<file path="config.mk">
export PLATFORM = asap7
export DESIGN_NAME = cpu_ctrl_fsm
export DESIGN_NICKNAME = d
export VERILOG_FILES = /design/src/rtl/cpu_ctrl_pkg.sv /design/src/rtl/cpu_ctrl_decode.sv /design/src/rtl/cpu_ctrl_fsm.sv
export SDC_FILE = /design/constraint.sdc
export NUM_CORES = 1
export LEC_CHECK = 0
export CAP_MARGIN = 25
export CORE_MARGIN = 1.2
export CORE_UTILIZATION = 40
export CORNER = TC
export DETAILED_ROUTE_END_ITERATION = 6
export DONT_BUFFER_PORTS = 1
export GPL_ROUTABILITY_DRIVEN = 0
export SYNTH_ARGS = -nofsm -noshare
export SYNTH_HDL_FRONTEND = slang
export SYNTH_SLANG_ARGS = --single-unit
</file>
<file path="constraint.sdc">
# times in ps, capacitances in fF
create_clock -name clk -period 620 [get_ports clk]
set_clock_uncertainty 10 [all_clocks]
set_input_delay 0 -clock clk [delete_from_list [all_inputs] [get_ports clk]]
set_output_delay 0 -clock clk [all_outputs]
set_load 3 [all_outputs]
</file>
<file path="src/rtl/cpu_ctrl_pkg.sv">
// Shared encodings for the multicycle CPU controller: states, memory commands,
// register/operand selects and the decoded instruction class.
package cpu_ctrl_pkg;

    typedef enum logic [2:0] {
        STATE_RESET     = 3'b000,
        STATE_HALT      = 3'b001,
        STATE_IF        = 3'b010,
        STATE_DECODE    = 3'b011,
        STATE_EXEC      = 3'b100,
        STATE_MEM       = 3'b101,
        STATE_WRITEBACK = 3'b110
    } state_t;

    localparam logic [1:0] MNONE  = 2'b00;
    localparam logic [1:0] MREAD  = 2'b01;
    localparam logic [1:0] MWRITE = 2'b10;

    localparam logic [2:0] NSEL_RN = 3'b100;
    localparam logic [2:0] NSEL_RD = 3'b010;
    localparam logic [2:0] NSEL_RM = 3'b001;

    localparam logic [1:0] VSEL_C      = 2'b00;
    localparam logic [1:0] VSEL_MDATA  = 2'b01;
    localparam logic [1:0] VSEL_SXIMM8 = 2'b10;
    localparam logic [1:0] VSEL_PC     = 2'b11;

    localparam logic [1:0] PC_INC  = 2'b00;
    localparam logic [1:0] PC_BR   = 2'b01;
    localparam logic [1:0] PC_DOUT = 2'b10;

    typedef enum logic [3:0] {
        CLS_ILLEGAL,
        CLS_HALT,
        CLS_MOV_IMM,
        CLS_MOV_REG,
        CLS_ALU,
        CLS_CMP,
        CLS_LDR,
        CLS_STR,
        CLS_B,
        CLS_BL,
        CLS_BX,
        CLS_BLX
    } instr_cls_t;

endpackage

</file>
<file path="src/rtl/cpu_ctrl_decode.sv">
// Combinational instruction classifier and branch-condition evaluator.
// Branch encodings are recognised only when CTRL_BRANCH_EN is defined.
module cpu_ctrl_decode
    import cpu_ctrl_pkg::*;
(
    input  logic [2:0] opcode,
    input  logic [1:0] op,
    input  logic [2:0] cond,
    input  logic       N,
    input  logic       V,
    input  logic       Z,
    output instr_cls_t cls,
    output logic       br_taken
);

    always_comb begin
        cls = CLS_ILLEGAL;
        case (opcode)
            3'b111: cls = CLS_HALT;
            3'b110: begin
                if (op == 2'b10)      cls = CLS_MOV_IMM;
                else if (op == 2'b00) cls = CLS_MOV_REG;
            end
            3'b101: cls = (op == 2'b01) ? CLS_CMP : CLS_ALU;
            3'b011: if (op == 2'b00) cls = CLS_LDR;
            3'b100: if (op == 2'b00) cls = CLS_STR;
`ifdef CTRL_BRANCH_EN
            3'b001: if (op == 2'b00) cls = CLS_B;
            3'b010: begin
                case (op)
                    2'b11:   cls = CLS_BL;
                    2'b00:   cls = CLS_BX;
                    2'b10:   cls = CLS_BLX;
                    default: cls = CLS_ILLEGAL;
                endcase
            end
`endif
            default: cls = CLS_ILLEGAL;
        endcase
    end

    // Undefined condition codes never branch.
    always_comb begin
        case (cond)
            3'b000:  br_taken = 1'b1;
            3'b001:  br_taken = Z;
            3'b010:  br_taken = ~Z;
            3'b011:  br_taken = N ^ V;
            3'b100:  br_taken = (N ^ V) | Z;
            default: br_taken = 1'b0;
        endcase
    end

endmodule

</file>
<file path="src/rtl/cpu_ctrl_fsm.sv">
// Multicycle fetch/decode/execute controller for the 16-bit RISC CPU.
// Define CTRL_BRANCH_EN to accept B/BL/BX/BLX; otherwise they halt as illegal.
module cpu_ctrl_fsm
    import cpu_ctrl_pkg::*;
#(
    parameter int MEM_LAT = 1
) (
    input  logic       clk,
    input  logic       reset,
    input  logic [2:0] opcode,
    input  logic [1:0] op,
    input  logic [2:0] cond,
    input  logic       N,
    input  logic       V,
    input  logic       Z,
    output logic [2:0] state,
    output logic [1:0] mem_cmd,
    output logic       addr_sel,
    output logic       load_ir,
    output logic       load_pc,
    output logic       reset_pc,
    output logic       load_addr,
    output logic [1:0] pc_sel,
    output logic [2:0] nsel,
    output logic [1:0] vsel,
    output logic       write,
    output logic       loada,
    output logic       loadb,
    output logic       loadc,
    output logic       loads,
    output logic       asel,
    output logic       bsel,
    output logic       halted
);

    localparam logic [1:0] IF_LAST  = 2'(MEM_LAT);
    localparam logic [1:0] LDR_LAST = 2'(MEM_LAT + 1);

    state_t     state_q, state_d;
    logic [1:0] phase_q, phase_d;
    instr_cls_t cls;
    logic       br_taken;
    logic [1:0] bx_ph;

    cpu_ctrl_decode u_decode (
        .opcode   (opcode),
        .op       (op),
        .cond     (cond),
        .N        (N),
        .V        (V),
        .Z        (Z),
        .cls      (cls),
        .br_taken (br_taken)
    );

    always_ff @(posedge clk) begin
        if (reset) begin
            state_q <= STATE_RESET;
            phase_q <= 2'd0;
        end else begin
            state_q <= state_d;
            phase_q <= phase_d;
        end
    end

    // BLX prepends the link write, so its BX steps run one phase late.
    assign bx_ph = (cls == CLS_BLX) ? phase_q - 2'd1 : phase_q;
    assign state = state_q;

    always_comb begin
        state_d   = state_q;
        phase_d   = phase_q + 2'd1;
        mem_cmd   = MNONE;
        addr_sel  = 1'b0;
        load_ir   = 1'b0;
        load_pc   = 1'b0;
        reset_pc  = 1'b0;
        load_addr = 1'b0;
        pc_sel    = PC_INC;
        nsel      = 3'b000;
        vsel      = VSEL_C;
        write     = 1'b0;
        loada     = 1'b0;
        loadb     = 1'b0;
        loadc     = 1'b0;
        loads     = 1'b0;
        asel      = 1'b0;
        bsel      = 1'b0;
        halted    = 1'b0;

        case (state_q)
            STATE_RESET: begin
                reset_pc = 1'b1;
                load_pc  = 1'b1;
                state_d  = STATE_IF;
            end
            STATE_IF: begin
                addr_sel = 1'b1;
                mem_cmd  = MREAD;
                if (phase_q == IF_LAST) begin
                    load_ir = 1'b1;
                    state_d = STATE_DECODE;
                end
            end
            STATE_DECODE: begin
                load_pc = 1'b1;
                pc_sel  = PC_INC;
                case (cls)
                    CLS_MOV_IMM: state_d = STATE_WRITEBACK;
                    CLS_MOV_REG, CLS_ALU, CLS_CMP, CLS_LDR, CLS_STR,
                    CLS_B, CLS_BL, CLS_BX, CLS_BLX: state_d = STATE_EXEC;
                    default: state_d = STATE_HALT;
                endcase
            end
            STATE_EXEC: begin
                case (cls)
                    CLS_B: begin
                        if (br_taken) begin
                            load_pc = 1'b1;
                            pc_sel  = PC_BR;
                        end
                        state_d = STATE_IF;
                    end
                    CLS_BL: begin
                        if (phase_q == 2'd0) begin
                            write = 1'b1;
                            nsel  = NSEL_RN;
                            vsel  = VSEL_PC;
                        end else begin
                            load_pc = 1'b1;
                            pc_sel  = PC_BR;
                            state_d = STATE_IF;
                        end
                    end
                    CLS_BX, CLS_BLX: begin
                        if (cls == CLS_BLX && phase_q == 2'd0) begin
                            write = 1'b1;
                            nsel  = NSEL_RN;
                            vsel  = VSEL_PC;
                        end else if (bx_ph == 2'd0) begin
                            nsel  = NSEL_RD;
                            loadb = 1'b1;
                        end else if (bx_ph == 2'd1) begin
                            asel  = 1'b1;
                            loadc = 1'b1;
                        end else begin
                            load_pc = 1'b1;
                            pc_sel  = PC_DOUT;
                            state_d = STATE_IF;
                        end
                    end
                    default: begin
                        if (phase_q == 2'd0) begin
                            if (cls != CLS_MOV_REG) begin
                                nsel  = NSEL_RN;
                                loada = 1'b1;
                            end
                        end else if (phase_q == 2'd1) begin
                            if (cls != CLS_LDR) begin
                                nsel  = (cls == CLS_STR) ? NSEL_RD : NSEL_RM;
                                loadb = 1'b1;
                            end
                        end else begin
                            asel  = (cls == CLS_MOV_REG);
                            bsel  = (cls == CLS_LDR) || (cls == CLS_STR);
                            loads = (cls == CLS_CMP);
                            loadc = (cls != CLS_CMP);
                            if (cls == CLS_CMP)
                                state_d = STATE_IF;
                            else if (cls == CLS_LDR || cls == CLS_STR)
                                state_d = STATE_MEM;
                            else
                                state_d = STATE_WRITEBACK;
                        end
                    end
                endcase
            end
            STATE_MEM: begin
                if (phase_q == 2'd0) begin
                    load_addr = 1'b1;
                end else if (cls == CLS_STR) begin
                    if (phase_q == 2'd1) begin
                        asel  = 1'b1;
                        loadc = 1'b1;
                    end else begin
                        addr_sel = 1'b0;
                        mem_cmd  = MWRITE;
                        state_d  = STATE_IF;
                    end
                end else begin
                    addr_sel = 1'b0;
                    mem_cmd  = MREAD;
                    if (phase_q == LDR_LAST)
                        state_d = STATE_WRITEBACK;
                end
            end
            STATE_WRITEBACK: begin
                write = 1'b1;
                nsel  = NSEL_RD;
                if (cls == CLS_MOV_IMM)
                    vsel = VSEL_SXIMM8;
                else if (cls == CLS_LDR)
                    vsel = VSEL_MDATA;
                else
                    vsel = VSEL_C;
                state_d = STATE_IF;
            end
            STATE_HALT: begin
                halted  = 1'b1;
                phase_d = phase_q;
            end
            default: state_d = STATE_RESET;
        endcase

        if (state_d != state_q)
            phase_d = 2'd0;
    end

endmodule

</file>
==> results.cfg, run 1 <==
[setup_path]
r2r_end = phase_q[1]
slowest_stage = DFFHQNx1
worstSetupEndpointType = flop
cp-startpoint = state[0]
cp_cell_sequence = INVx1 > AND3x1 > AND5x1 > OR3x1 > AND4x1 > AND4x2
slowest_delay_ps = 85
crit_arrival_ps = 367
ff2ff_path_depth = 6
crit_required_ps = 635
worst-path-max-fanout = 12
reg2reg_from = state[0]
r2r_setup_slack_ps = 268
cp-start-kind = flop
crit_type = reg -> reg
worstSetupEndpoint = phase_q[1]

[clock_network]
clockBufferDepth = 2
cts_setup_buffers = 0
cts_buffers = 3
cts.htree.levels = 1
ctsResizeCount = 0
cts_tree = built
cts.sinks = 5
clk_pin_slew_ps = 12
cts-root-buf = BUFx2
insertion_delay_ps = 36
hold_buffers = 4

[yosys]
yosysSeqAreaShare = 0.135
synth_top_area_cell = DFFHQNx1
synth_comb_area_leader = simple AND/OR/NAND/NOR gates
syn_area_um2 = 10.8
synth-seq-cells = 5
ys_types = 28
synthCells = 105
ys_top_cells_by_area = DFFHQNx1, OR3x1, AND3x1
synth-simple-area-share = 0.487
synth_top_area_frac = 0.135
synth_warnings = 1
synth_adder_area_share = 0
syn_area_per_cell_um2 = 0.103
synth_compound_area_frac = 0.217
synth-xor-area-share = 0.0296

[grt]
grt_pass1_wl_um = 408
grt_pass1_vias = 868
grt.overflow.total = 0
grt_start_max_net_pins = 13
track_usage = 0.0538

[run]
cap_violations = 0

[final_layout]
utilization = 0.470
antennaDiodeCount = 0
fin_nets = 119
drive_gt1_frac = 0.333
syn_to_final_growth_pct = 8.07
layout_common_cells = INVx1, OR3x1, AND3x1

[floorplanning]
core.rowCount = 18
core_area_um2 = 24.9
die_w_um = 7.60
fp.dieH_um = 7.60
start_util = 0.435
ios = 38
die_area_um2 = 57.8

[timing]
slew_headroom = 0.705
setup_tns_ps = 0
max_freq_ghz = 2.84
period_minus_slack_ps = 352
period_share = 0.568
drv_slew = 0
tightest_slew_ps = 94.4
setup_viol = 0
hold_viol_final = 0
rsz0062_at_grt = false

[routing]
drc = 0
dr.pass1.iters = 2
antenna_left = 0
wl_per_cell_um = 1.82
first_iter_violations = 14
drt_wl_total_um = 257
drt-vias-per-instance = 6.91
num_vias = 974

[power_and_ir_drop]
p_leak_nw = 9.96
peakVddDrop_mv = 1.05
p_per_area_nw_per_um2 = 3400

[outcome]
status = completed

[hold_path]
hold_path.class = in -> reg
hold_depth = 4

[place]
dp_hpwl_um = 204
io_buffers = 0
==> Yosys cell counts <==
cell type and number:
AND2x2 7, AND3x1 10, AND4x1 4, AND4x2 2, AND5x1 2, AO211x2 1
AO21x1 2, AO32x1 2, AOI21x1 5, BUFx2 7, BUFx6f 2, DFFHQNx1 5
INVx1 12, INVx2 1, NAND2x1 3, NOR2x1 4, OA211x2 1, OA21x2 5
OA221x2 1, OA22x2 1, OAI21x1 1, OR2x2 5, OR2x6 1, OR3x1 12
OR4x1 4, OR5x1 2, TIELOx1 1, XNOR2x2 2
==> critical path: cells and delay by family (launching register included) <==
| kind | cells | cell delay [ps] |
|---|---|---|
| AND/OR/NAND/NOR | 5 | 181 |
| flip-flops | 1 | 85 |
| buffers and inverters | 1 | 62 |
==> sequential cells by signal, indices dropped and copies added, names as in the netlist <==
signal   count
state        3
phase_q      2
==> how the worst min path moves through the flow <==
stage / from / to / slack (ps)
after CTS: op[0] / state[2] / 2
after floorplan: reset / state[2] / -15
after global placement: reset / state[2] / -15
after global routing: op[0] / state[2] / 3
final: op[0] / state[2] / 3
after detailed placement: reset / state[2] / -15
==> area by class of cell <==
cell class,count,area (um2)
Multi-Input combinational cell,77,7.95
Tie cell,2,0.0875
Clock buffer,4,0.292
Tap cell,36,1.05
Fill cell,162,13.2
Timing Repair Buffer,4,0.292
Inverter,13,0.583
Sequential cell,5,1.46
==> logic make-up after synthesis <==
kind of cell	count (synthesis)
simple gates	56
buf+inv	22
compound gates	19
flops	5
xor+xnor	2
other cells	1
==> through the flow <==
step                cell area, um2  std cells  total power, mW  hold slack (ps)  worst slack [ps]
detailed placement            11.1        133           0.0293            -14.6               265
floorplan                     10.9        106           0.0291            -15.3               328
global placement              11.1        133           0.0293            -14.8               266
global route                  11.7        141           0.0415             3.20               258
CTS                           11.7        141           0.0400             2.47               269
finish                        11.7        141           0.0398             3.29               268
==> per-layer routing <==
layer	routed length (um)	GRT usage
M2	99	0.120
M3	108	0.0952
M4	34	0.0306
M5	14	0.0197
M6	0	0
M7	0	0
==> power breakdown <==
group | leakage [nW] | switching [mW] | total, mW | internal [mW]
Sequential | 1.12 | 0.00241 | 0.0136 | 0.0112
Clock | 0.273 | 0.00393 | 0.0104 | 0.00645
Combinational | 8.57 | 0.00874 | 0.0159 | 0.00712
(Power assumes the default switching activity.)
==> run 2, diff against run 1 <==
==> constraint.sdc (replaced) <==
# times in ps, capacitances in fF
create_clock -name clk -period 290 [get_ports clk]
set_clock_uncertainty 10 [all_clocks]
set_input_delay 0 -clock clk [delete_from_list [all_inputs] [get_ports clk]]
set_output_delay 0 -clock clk [all_outputs]
set_load 3 [all_outputs]
==> results.cfg, run 2 (same netlist as run 1, synthesis figures left out) <==
[outcome]
status = completed

[floorplanning]
core_area_um2 = 24.9
die_w_um = 7.60
fp.dieH_um = 7.60
start_util = 0.435
ios = 38
die_area_um2 = 57.8
core.rowCount = 18

[grt]
grt_pass1_vias = 948
grt.overflow.total = 0
m3_usage = 0.108
use_m2 = 0.129
grt_start_max_net_pins = 12
grt-busiest-layer = M2
grt_pass1_wl_um = 436
track_usage = 0.0575
m4_usage = 0.0270

[timing]
period_minus_slack_ps = 273
setup_tns_ps = 0
rsz0062_at_grt = false
tightest_slew_ps = 50.6
period_share = 0.940
slew_headroom = 0.842
setup_viol = 0
fin_hold_ws_ps = 4.61
final.setup.worst_slack_ps = 17.3
hold_viol_final = 0
drv_slew = 0
max_freq_ghz = 3.67

[clock_network]
insertion_delay_ps = 35
cts.htree.levels = 1
cts_buffers = 3
cts.sinks = 5
cts_setup_buffers = 0
cts_tree = built
ctsResizeCount = 0
cts-root-buf = BUFx2
hold_buffers = 4
clk_pin_slew_ps = 12
clockBufferDepth = 2

[final_layout]
layout_common_cells = BUFx3, OR3x1, AND3x1, INVx1, BUFx2
multi_input_area_um2 = 7.95
utilization = 0.523
antennaDiodeCount = 0
largest_register_ffs = 3
drive_gt1_frac = 0.433
syn_to_final_growth_pct = 20.5
n_fill_cell = 151
stdcell_count = 156
layout_commonest_cell = BUFx3
regArea_um2 = 1.46
fin_nets = 134

[power_and_ir_drop]
p_per_area_nw_per_um2 = 7050
peakVddDrop_mv = 2.35
p_leak_nw = 12.5

[setup_path]
worstSetupEndpointType = flop
crit_type = reg -> reg
crit_arrival_ps = 286
reg2reg_from = state[0]
cp-startpoint = state[0]
crit_required_ps = 303
worst-path-max-fanout = 11
cp-start-kind = flop

[routing]
drt-vias-per-instance = 6.56
drc = 0
num_vias = 1023
wl_per_cell_um = 1.74
dr.pass1.iters = 2
first_iter_violations = 24
antenna_left = 0
drt_wl_total_um = 271

[run]
cap_violations = 0

[place]
dp_slack_ps = 13.7
io_buffers = 0
dpl.cell_count = 148
dp_hpwl_um = 226

[hold_path]
hp-start = op[0]
hold_path.class = in -> reg
==> run 2: cell count changes in the layout (fill, tap and decap cells not counted) <==
cell   delta
BUFx3    +15
INVx1     -2
INVx2     +2
==> run 2: path summary, 6_finish.rpt <==
kind	slack, ps	to	cells past startpoint
max reg2reg	17	phase_q[0]	6
min	5	state[0]	3
max	17	phase_q[0]	6
min reg2reg	87	phase_q[0]	3
==> run 2: cell type report <==
| type | count | share of cell area |
|---|---|---|
| timing repair buffer | 19 | 0.123 |
| sequential | 5 | 0.112 |
| multi-input combinational | 77 | 0.609 |
| clock buffer | 4 | 0.0223 |
| tie | 2 | 0.00670 |
| tap | 36 | 0.0804 |
| inverter | 13 | 0.0469 |
==> run 2: through the flow <==
stage | instance area, um2 | total power [mW]
2_1_floorplan | 10.9 | 0.0625
3_3_place_gp | 12.5 | 0.0694
3_5_place_dp | 12.5 | 0.0698
4_1_cts | 13.0 | 0.0924
5_1_grt | 13.0 | 0.0961
6_report | 13.0 | 0.0920
==> run 2: power by group <==
part	leakage [nW]	total [mW]	switching (mW)	internal, mW
Combinational	11.2	0.0447	0.0241	0.0207
Clock	0.273	0.0219	0.00809	0.0138
Sequential	1.12	0.0255	0.00158	0.0239
==> run 2: worst max-delay path, cell delays in order, from the launching register on <==
cell      delay, ps
DFFHQNx1         57
BUFx3            32
AND4x1           36
AO32x1           34
OR3x1            20
AND4x1           35
AND4x2           34
==> run 2: layer usage <==
metal  part of all wire  wire, um
M3                 0.43       116
M5                0.052        14
M4                 0.11        31
M7                    0         0
M2                 0.40       108
M6                    0         0
==> run 3, diff against run 2 <==
==> constraint.sdc (replaced) <==
# times in ps, capacitances in fF
create_clock -name clk -period 340 [get_ports clk]
set_clock_uncertainty 10 [all_clocks]
set_input_delay 0 -clock clk [delete_from_list [all_inputs] [get_ports clk]]
set_output_delay 0 -clock clk [all_outputs]
set_load 3 [all_outputs]
==> results.cfg, run 3 (same netlist as run 1, synthesis figures left out) <==
[outcome]
status = completed

[final_layout]
utilization = 0.505
multi_input_area_um2 = 7.95
syn_to_final_growth_pct = 16.1
fin_nets = 129
drive_gt1_frac = 0.391
layout_common_cells = INVx1, OR3x1, AND3x1, BUFx3, BUFx2
largest_register_ffs = 3
stdcell_area_um2 = 12.6
regArea_um2 = 1.46
antennaDiodeCount = 0
n_fill_cell = 137

[grt]
track_usage = 0.0543
grt_pass1_vias = 919
grt_start_max_net_pins = 12
grt.overflow.total = 0
grt_pass1_wl_um = 418

[clock_network]
cts-root-buf = BUFx2
cts_setup_buffers = 0
cts_tree = built
clk_pin_slew_ps = 11
cts.sinks = 5
clockBufferDepth = 2
insertion_delay_ps = 35
cts_buffers = 3
cts.htree.levels = 1

[place]
io_buffers = 0
placed_area_um2 = 12.0
dp_slack_ps = 54.7
dp_hpwl_um = 209

[setup_path]
r2r_end = phase_q[1]
reg2reg_from = state[0]
critPathBufInv = 1
ff2ff_path_depth = 6
slowest_stage = DFFHQNx1
worstSetupEndpointType = flop
crit_arrival_ps = 295
crit_family = simple AND/OR/NAND/NOR gates
cp-start-kind = flop
worst-path-max-fanout = 7
slowest_delay_ps = 52
crit_type = reg -> reg
crit_required_ps = 353
cp_cell_sequence = INVx1 > AND3x1 > AND5x1 > OR3x1 > AND4x1 > AND4x2
r2r_setup_slack_ps = 59

[floorplanning]
die_area_um2 = 57.8
core_area_um2 = 24.9
start_util = 0.435
fp.dieH_um = 7.60
ios = 38
die_w_um = 7.60
core.rowCount = 18

[routing]
num_vias = 990
wl_m2_um = 103
antenna_left = 0
wl_m4_um = 30
first_iter_violations = 35
wl_m3_um = 114
drc = 0
dr.pass1.iters = 2
drt_wl_total_um = 260
wl_per_cell_um = 1.72
drt-vias-per-instance = 6.56

[power_and_ir_drop]
p_clk_frac = 0.245
netSwitchingFraction = 0.369
pwr-share-seq = 0.290
p_leak_nw = 11.7
peakVddDrop_mv = 2.71
pwr-share-comb = 0.464
power.switching_mw = 0.0279
p_per_area_nw_per_um2 = 6020
p_int_mw = 0.0478

[timing]
period_minus_slack_ps = 281
setup_tns_ps = 0
rsz0062_at_grt = false
hold_viol_final = 0
final.setup.worst_slack_ps = 58.9
tightest_slew_ps = 53.1
max_freq_ghz = 3.56
slew_headroom = 0.834
drv_slew = 0
setup_viol = 0
period_share = 0.827

[hold_path]
hp-start = op[0]
whs_endpoint = state[2]
hold_path.class = in -> reg
hold_depth = 4

[run]
cap_violations = 0
-- run 3: worst max path at each step --
stage | start | end | slack, ps | cells past startpoint
detailed placement | state[0] | phase_q[1] | 55 | 6
CTS | state[0] | phase_q[1] | 58 | 6
floorplan | state[0] | phase_q[0] | 48 | 6
global placement | state[0] | phase_q[0] | 56 | 6
finish | state[0] | phase_q[1] | 59 | 6
global route | state[0] | phase_q[1] | 52 | 6
-- run 3: power by group through the flow --
stage          sequential (mW)  clock, mW  combinational (mW)
2_1_floorplan           0.0228          0              0.0303
3_3_place_gp            0.0224          0              0.0343
3_5_place_dp            0.0225          0              0.0344
4_1_cts                 0.0220     0.0187              0.0353
5_1_grt                 0.0222     0.0195              0.0369
6_report                0.0220     0.0186              0.0352
-- run 3: timing repair --
| action | 4_1_cts | 5_1_grt |
|---|---|---|
| gates resized for setup | 0 | 0 |
| endpoints found under the setup margin | 0 | 0 |
| hold buffers | 4 | 0 |
| endpoints found under the hold margin | 5 | 0 |
-- run 3: layout make-up --
cell class	count	share of cell area
inverters	13	0.0464
clock buffers	4	0.0232
well taps	36	0.0834
multi-input cells	77	0.632
flip-flops and latches	5	0.116
tie cells	2	0.00695
repair buffers	14	0.0927
-- run 3: metrics by stage --
| stage | power (mW) | hold WS, ps | instances |
|---|---|---|---|
| 4_1_cts | 0.0761 | 3.51 | 151 |
| 6_report | 0.0758 | 4.16 | 151 |
| 2_1_floorplan | 0.0531 | -15.3 | 106 |
| 3_3_place_gp | 0.0568 | -14.9 | 143 |
| 3_5_place_dp | 0.0569 | -14.8 | 143 |
| 5_1_grt | 0.0785 | 5.15 | 151 |
-- run 3: worst reg2reg max path: stages, from the launching register on --
cell	delay (ps)
DFFHQNx1	52
INVx1	32
AND3x1	40
AND5x1	46
OR3x1	20
AND4x1	35
AND4x2	35
-- run 3: layer usage --
layer | part of all wire | GRT usage
M4 | 0.12 | 0.0278
M5 | 0.046 | 0.0168
M6 | 0 | 0
M2 | 0.40 | 0.122
M3 | 0.44 | 0.0995
M7 | 0 | 0
